**config.mk**
```make
export PLATFORM = ihp-sg13g2
export DESIGN_NAME = serial_sub_unit
export DESIGN_NICKNAME = d
export VERILOG_FILES = /design/src/rtl/serial_sub_unit.sv
export SDC_FILE = /design/constraint.sdc
export NUM_CORES = 1
export LEC_CHECK = 0
export ABC_AREA = 1
export ABC_CLOCK_PERIOD_IN_PS = 1700
export BUFFER_PORTS_ARGS = -buffer_cell sg13g2_buf_4
export CELL_PAD_IN_SITES_DETAIL_PLACEMENT = 1
export CELL_PAD_IN_SITES_GLOBAL_PLACEMENT = 2
export CORE_MARGIN = 20
export CORE_UTILIZATION = 39
export DETAILED_ROUTE_END_ITERATION = 16
export PLACE_DENSITY_LB_ADDON = 0.1
export SYNTH_ARGS = -nofsm -noshare
export SYNTH_HDL_FRONTEND = slang
export SYNTH_SLANG_ARGS = --single-unit
export TNS_END_PERCENT = 30
```
**constraint.sdc**
```tcl
create_clock -name clk -period 1.7 [get_ports clk]
set_input_delay 0.255 -clock clk [delete_from_list [all_inputs] [get_ports clk]]
set_output_delay 0.255 -clock clk [all_outputs]
set_load 0.01 [all_outputs]
```
**src/rtl/serial_sub_unit.sv**
```systemverilog
// Bit-serial unsigned subtractor: one operand bit per clock, LSB first.
// Result and final borrow are published together with a one-cycle done pulse.
module serial_sub_unit #(
    parameter int WIDTH = 8
) (
    input  logic             clk,
    input  logic             rst_n,
    input  logic             start,
    input  logic [WIDTH-1:0] a,
    input  logic [WIDTH-1:0] b,
    output logic [WIDTH-1:0] diff,
    output logic             borrow_out,
    output logic             busy,
    output logic             done
);
    localparam int CW = (WIDTH > 1) ? $clog2(WIDTH) : 1;
    localparam logic [CW-1:0] LAST = CW'(WIDTH - 1);

    typedef enum logic [1:0] {IDLE, RUN, DONE} state_t;

    state_t           state;
    logic [CW-1:0]    cnt;
    logic [WIDTH-1:0] opa, opb, res;
    logic             br;
    logic             ai, bi, d, br_nx;
    logic [WIDTH-1:0] res_nx;

    assign ai     = opa[0];
    assign bi     = opb[0];
    assign d      = ai ^ bi ^ br;
    assign br_nx  = (~ai & bi) | (~(ai ^ bi) & br);
    assign res_nx = {d, res[WIDTH-1:1]};

    always_ff @(posedge clk or negedge rst_n) begin
        if (!rst_n) begin
            state      <= IDLE;
            cnt        <= '0;
            opa        <= '0;
            opb        <= '0;
            res        <= '0;
            br         <= 1'b0;
            diff       <= '0;
            borrow_out <= 1'b0;
            busy       <= 1'b0;
            done       <= 1'b0;
        end else begin
            done <= 1'b0;
            case (state)
                IDLE: begin
                    if (start) begin
                        opa   <= a;
                        opb   <= b;
                        br    <= 1'b0;
                        cnt   <= '0;
                        busy  <= 1'b1;
                        state <= RUN;
                    end
                end
                RUN: begin
                    opa <= opa >> 1;
                    opb <= opb >> 1;
                    br  <= br_nx;
                    res <= res_nx;
                    cnt <= cnt + 1'b1;
                    // last bit: publish the completed result straight from the shift path
                    if (cnt == LAST) begin
                        diff       <= res_nx;
                        borrow_out <= br_nx;
                        done       <= 1'b1;
                        busy       <= 1'b0;
                        state      <= DONE;
                    end
                end
                DONE: state <= IDLE;
                default: begin
                    busy  <= 1'b0;
                    state <= IDLE;
                end
            endcase
        end
    end
endmodule

```
==> results of run 1 <==
[cell type report]
class / instances / area, um^2
Inverter: 21 / 116
Fill cell: 550 / 4030
Timing Repair Buffer: 48 / 566
Sequential cell: 40 / 1960
Clock buffer: 9 / 131
Multi-Input combinational cell: 123 / 1050
[flip-flops by register name, summed over array words and instances (netlist names)]
register    count
borrow_out      1
opa             8
state           2
opb             8
done            1
diff            8
busy            1
res             7
br              1
cnt             3
[worst min-delay path, cell delays in order]
cell	delay, ns
sg13g2_buf_4	0.06
sg13g2_nand2b_1	0.04
sg13g2_o21ai_1	0.04
[Yosys cell counts (all sizes together)]
master / number
dfrbpq: 40
nand2b: 3
nand2: 28
nor2b: 12
a22oi: 1
nor2: 25
nand3: 3
buf: 9
nor3: 2
o21ai: 12
a21oi: 37
inv: 21
[how the worst max path moves through the flow]
| stage | endpoint | cells past startpoint | slack (ns) |
|---|---|---|---|
| after global routing | opb[5] | 8 | 0.37 |
| after CTS | opb[5] | 8 | 0.50 |
| after global placement | opb[5] | 8 | 0.59 |
| final | opb[5] | 8 | 0.53 |
| after floorplan | diff[0] | 5 | 0.83 |
| after detailed placement | opb[5] | 8 | 0.52 |
[power groups by stage]
stage	Clock, mW	Combinational, mW	Sequential (mW)
2_1_floorplan	0	0.640	2.02
3_3_place_gp	0	0.950	2.03
3_5_place_dp	0	1.00	2.05
4_1_cts	0.409	1.01	2.04
5_1_grt	0.443	1.12	2.07
6_report	0.394	0.992	2.03
[through the flow]
step                worst slack [ns]  area [um^2]  power (mW)  std cells
detailed placement             0.523         3690        3.05        232
global placement               0.594         3690        2.98        232
finish                         0.532         3820        3.42        241
CTS                            0.504         3820        3.46        241
floorplan                      0.832         3210        2.66        193
global route                   0.366         3820        3.64        241
[layer usage]
metal,GRT usage [%],up-vias
Metal1,-,749
Metal2,12.8,610
Metal3,7.66,6
Metal4,0,0
Metal5,0,-
[cell families after synthesis]
logic type / after synthesis / share of synthesized area, %
buffers and inverters: 30 / 6.39
and+or+nand+nor: 73 / 18.2
AOI/OAI and AO/OA: 50 / 14.4
DFF: 40 / 61.1
==> impl_metrics.tcl, run 1 <==
set metrics [dict create \
    cts.repair_timing.setup_buffer_count 0 \
    crit_path_cell_trace "inv_2 > nand2_2 > buf_1 > buf_1 > buf_1 > nor2b_1 > a21oi_1 > a21oi_1" \
    power_density_nw_per_um2 896 \
    hold_worst_path_end "opb[7]" \
    total_routing_resource_utilization_after_global_routing_pct 4.95 \
    syn_nets 212 \
    drt-vias-per-instance 5.66 \
    end_kind "flop" \
    postSynthRegisterBits 40 \
    netlist_top_cells_area "sg13g2_dfrbpq_1, sg13g2_a21oi_1, sg13g2_nand2_1" \
    antenna_cells_inserted 0 \
    cts.hold.buffers_added 0 \
    initial_utilization_pct 40.9 \
    synthToLayoutAreaGrowth_pct 18.9 \
    wl_on_metal2_um 3170 \
    critPathMostFrequentCell "sg13g2_buf_1" \
    total_standard_cell_area_after_synthesis_um2 3210 \
    maxSlewHeadroom_pct 90.6 \
    firstDrtPassIters 3 \
    finalMaxSlewViolations 0 \
    floorplan_core_area_um2 7850 \
    worstPathRequired_ns 1.80 \
    detailroute.wirelength.metal4_um 34 \
    total_half_perimeter_wirelength_after_legalization_and_detailed_placement_um 4470 \
    power.static_leakage_nw 249 \
    worst-slew-pin-transition_ns 0.235 \
    cts_buffer_depth 2 \
    antenna_violating_nets_post_route 0 \
    overflow 0 \
    internal_power_mw 2.51 \
    die_width_um 131 \
    synth_top_cell_area_share_pct 61.1 \
    max_frequency_ghz 0.856 \
    synth_seq_area_share_pct 61.1 \
    drc_errors 0 \
    path_clk_slew_ns 0.04 \
    wirelength_um 5700 \
    clock-sinks 40 \
    arrival_ns 1.27 \
    critPathMaxStageDelay_ns 0.21 \
    regToRegSetupSlack_ns 0.53 \
    yosysUniqueCellTypes 18 \
    highest-signal-layer "Metal4" \
    setup_tns_ns 0 \
    fraction_of_final_layout_cells_with_drive_strength_greater_than_1_pct 18.7 \
    floorplan.rows 23 \
    vdd_ir_drop_max_mv 3.50 \
    ys.warnings.count 1 \
    power.share.switching_pct 26.5 \
    worst_skew_pair.late_latency_ns 0.22 \
    critical_path.top_delay_family "buffers and inverters" \
    crit_path_max_fanout 8 \
    ioPinCount 30 \
    unrepaired_setup_endpoints_after_global_routing "no" \
    synth_area_per_cell_um2 16.6 \
    min_path_cells 3 \
    worst_setup_path_startpoint "state[1]" \
    slowest_stage "sg13g2_dfrbpq_1" \
    cts_inserted_buffers 9 \
    run_status "finished clean" \
    die_height_um 131 \
    clock_tree.root_cell "sg13g2_buf_4" \
    drtIter0Drc 46 \
    vias 1365 \
    setup.worst_path.class "reg2reg" \
    drv_cap 0 \
    metal3_length_um 2490 \
    mostFrequentLayoutCell "sg13g2_dfrbpq_1" \
    post_drt_wl_per_cell_um 23.7 \
    r2r_cells 8 \
    clkPwrFrac_pct 11.5 \
    worst_r2r_endpoint "opb[5]" \
    yosys_top_cell_by_area "sg13g2_dfrbpq_1" \
    vias_in_the_first_global_route 1556 \
    placement.io_buffers 29 \
    timing.hold.worst.start "b[7]" \
    grt_start_max_net_pins 9 \
    hold_slack_ns 0.190 \
    worst-path-buf-inv 4 \
    comb_power_share_pct 29.0 \
    gp_congestion 0.499 \
    cts_htree_levels 3 \
    fin_nets 262 \
    highest_count_cells_in_the_layout_ignoring_fill_and_taps "sg13g2_dfrbpq_1, sg13g2_buf_4, sg13g2_a21oi_1" \
    worstHoldPathType "in2reg" \
    final-setup-viol-count 0 \
    final_period_minus_worst_setup_slack_ns 1.17 \
    power.share.sequential_pct 59.5 \
    synth_cells 193 \
    die-area_um2 17100 \
    worst_clock_skew_ns 0.00324 \
    grt_first_pass_wirelength_um 9300 \
    tapCellCount 0 \
    crit-reg2reg-launch "state[1]" \
    fanout_violations 0 \
    layout_worst_path_cycle_share_pct 68.7 \
    cts_tree "built" \
    timing.critical_path.from_type "flop" \
    switching_power_mw 0.907 \
    number_of_antenna_violations_at_the_first_check_in_global_routing 0 \
    final_core_util_pct 48.7 \
    timing.final.hold_violations 0 \
    postCtsResizedCells 0 \
]
No activity file was read; power rests on OpenSTA's default activity.
==> run 2, diff against run 1 <==
--- a/config.mk
+++ b/config.mk
@@ -6,12 +6,12 @@
 export NUM_CORES = 1
 export LEC_CHECK = 0
 export ABC_AREA = 1
-export ABC_CLOCK_PERIOD_IN_PS = 1700
+export ABC_CLOCK_PERIOD_IN_PS = 1200
 export BUFFER_PORTS_ARGS = -buffer_cell sg13g2_buf_4
 export CELL_PAD_IN_SITES_DETAIL_PLACEMENT = 1
 export CELL_PAD_IN_SITES_GLOBAL_PLACEMENT = 2
 export CORE_MARGIN = 20
-export CORE_UTILIZATION = 39
+export CORE_UTILIZATION = 37
 export DETAILED_ROUTE_END_ITERATION = 16
 export PLACE_DENSITY_LB_ADDON = 0.1
 export SYNTH_ARGS = -nofsm -noshare
==> constraint.sdc (replaced) <==
create_clock -name clk -period 1.2 [get_ports clk]
set_input_delay 0.18 -clock clk [delete_from_list [all_inputs] [get_ports clk]]
set_output_delay 0.18 -clock clk [all_outputs]
set_load 0.01 [all_outputs]
==> impl_metrics.tcl, run 2 (same netlist as run 1, synthesis figures left out) <==
set metrics [dict create \
    post_drt_wl_per_cell_um 23.7 \
    final_core_util_pct 47.9 \
    die-area_um2 17700 \
    dp_slack_ns 0.165 \
    min_path_cells 3 \
    ioPinCount 30 \
    fraction_of_final_layout_cells_with_drive_strength_greater_than_1_pct 20.2 \
    grt_start_max_net_pins 9 \
    synthToLayoutAreaGrowth_pct 20.1 \
    clock_tree.root_cell "sg13g2_buf_4" \
    drc_errors 0 \
    clock-sinks 40 \
    cts_htree_levels 3 \
    unrepaired_setup_endpoints_after_global_routing "no" \
    crit_path_max_fanout 8 \
    final-setup-viol-count 0 \
    postCtsResizedCells 0 \
    slowest_stage "sg13g2_nor3_2" \
    tapCellCount 0 \
    hold_worst_path_end "opb[7]" \
    total_half_perimeter_wirelength_after_legalization_and_detailed_placement_um 4460 \
    initial_utilization_pct 39.9 \
    critPathMaxStageDelay_ns 0.29 \
    die_height_um 133 \
    timing.hold.worst.start "b[7]" \
    setup.worst_path.class "reg2reg" \
    mostFrequentLayoutCell "sg13g2_dfrbpq_1" \
    crit_path_cell_trace "nand2_1 > nor3_2 > buf_1 > nor2_1 > a21oi_1" \
    cts_tree "built" \
    r2r_cells 5 \
    floorplan_core_area_um2 8050 \
    cts_buffer_depth 2 \
    end_kind "flop" \
    floorplan.rows 23 \
    run_status "finished clean" \
    vdd_ir_drop_max_mv 6.82 \
    total_routing_resource_utilization_after_global_routing_pct 4.72 \
    power.total_mw 4.88 \
    worst_skew_pair.late_latency_ns 0.22 \
    vias 1403 \
    final_period_minus_worst_setup_slack_ns 1.05 \
    firstDrtPassIters 2 \
    worst_clock_skew_ns 0.00558 \
    place_inst 233 \
    wl_on_metal2_um 3080 \
    wirelength_um 5720 \
    worstHoldPathType "in2reg" \
    cts.repair_timing.setup_buffer_count 0 \
    cts.hold.buffers_added 0 \
    gp_congestion 0.498 \
    postLayoutCellArea_um2 3860 \
    worst_r2r_endpoint "diff[6]" \
    path_clk_slew_ns 0.04 \
    setup_tns_ns 0 \
    power.static_leakage_nw 263 \
    placement.io_buffers 29 \
    power_density_nw_per_um2 1270 \
    maxSlewHeadroom_pct 88.4 \
    drt-vias-per-instance 5.80 \
    die_width_um 133 \
    vias_in_the_first_global_route 1570 \
    max_frequency_ghz 0.955 \
    worstPathRequired_ns 1.30 \
    grt_first_pass_wirelength_um 9340 \
    highest_count_cells_in_the_layout_ignoring_fill_and_taps "sg13g2_dfrbpq_1, sg13g2_buf_4, sg13g2_a21oi_1" \
    arrival_ns 1.14 \
    timing.critical_path.from_type "flop" \
    fill_cells 554 \
    fin_nets 263 \
    post_dp_cell_area_um2 3720 \
    metal3_length_um 2650 \
    layout_cells_excl_fill 242 \
    crit-reg2reg-launch "cnt[0]" \
    layout_worst_path_cycle_share_pct 87.3 \
    detailroute.wirelength.metal4_um 0 \
    cts_inserted_buffers 9 \
    number_of_antenna_violations_at_the_first_check_in_global_routing 0 \
    antenna_cells_inserted 0 \
    finalMaxSlewViolations 0 \
    worst-slew-pin-transition_ns 0.292 \
    reg_top3 "diff x8, opa x8, opb x8" \
    hold_slack_ns 0.124 \
    drv_cap 0 \
    timing.final.hold_violations 0 \
    antenna_violating_nets_post_route 0 \
    fanout_violations 0 \
    regToRegSetupSlack_ns 0.15 \
    drtIter0Drc 41 \
    overflow 0 \
    layout_setup_ws_ns 0.153 \
]
## run 2: routing by layer
layer,GRT usage (%),up-vias,share of wire (%)
Metal1,-,750,-
Metal2,11.6,653,54
Metal3,7.76,0,46
Metal4,0,0,0
Metal5,0,-,0
## run 2: report_power, final
group          internal [mW]  switching (mW)
sequential              2.66           0.214
combinational          0.659           0.787
clock                  0.275           0.286
## run 2: critical path: cells and delay by family, from the launching register on
family / cells / cell delay (ns)
buffers and inverters: 1 / 0.18
AND/OR/NAND/NOR: 3 / 0.48
AO/OA/AOI/OAI: 1 / 0.06
flip-flops: 1 / 0.21
## run 2: worst max path at each step
stage,from,cells past startpoint,to
2_1_floorplan,cnt[0],5,diff[0]
3_3_place_gp,cnt[0],5,diff[6]
3_5_place_dp,cnt[0],5,diff[4]
4_1_cts,cnt[0],5,diff[4]
5_1_grt,state[1],7,opb[5]
6_report,cnt[0],5,diff[6]
## run 2: final cells by class
cell class / instances / area [um^2] / share of cell area [%]
Multi-Input combinational cell: 123 / 1050 / 27.1
Sequential cell: 40 / 1960 / 50.8
Clock buffer: 9 / 131 / 3.39
Timing Repair Buffer: 49 / 604 / 15.7
Inverter: 21 / 116 / 3.01
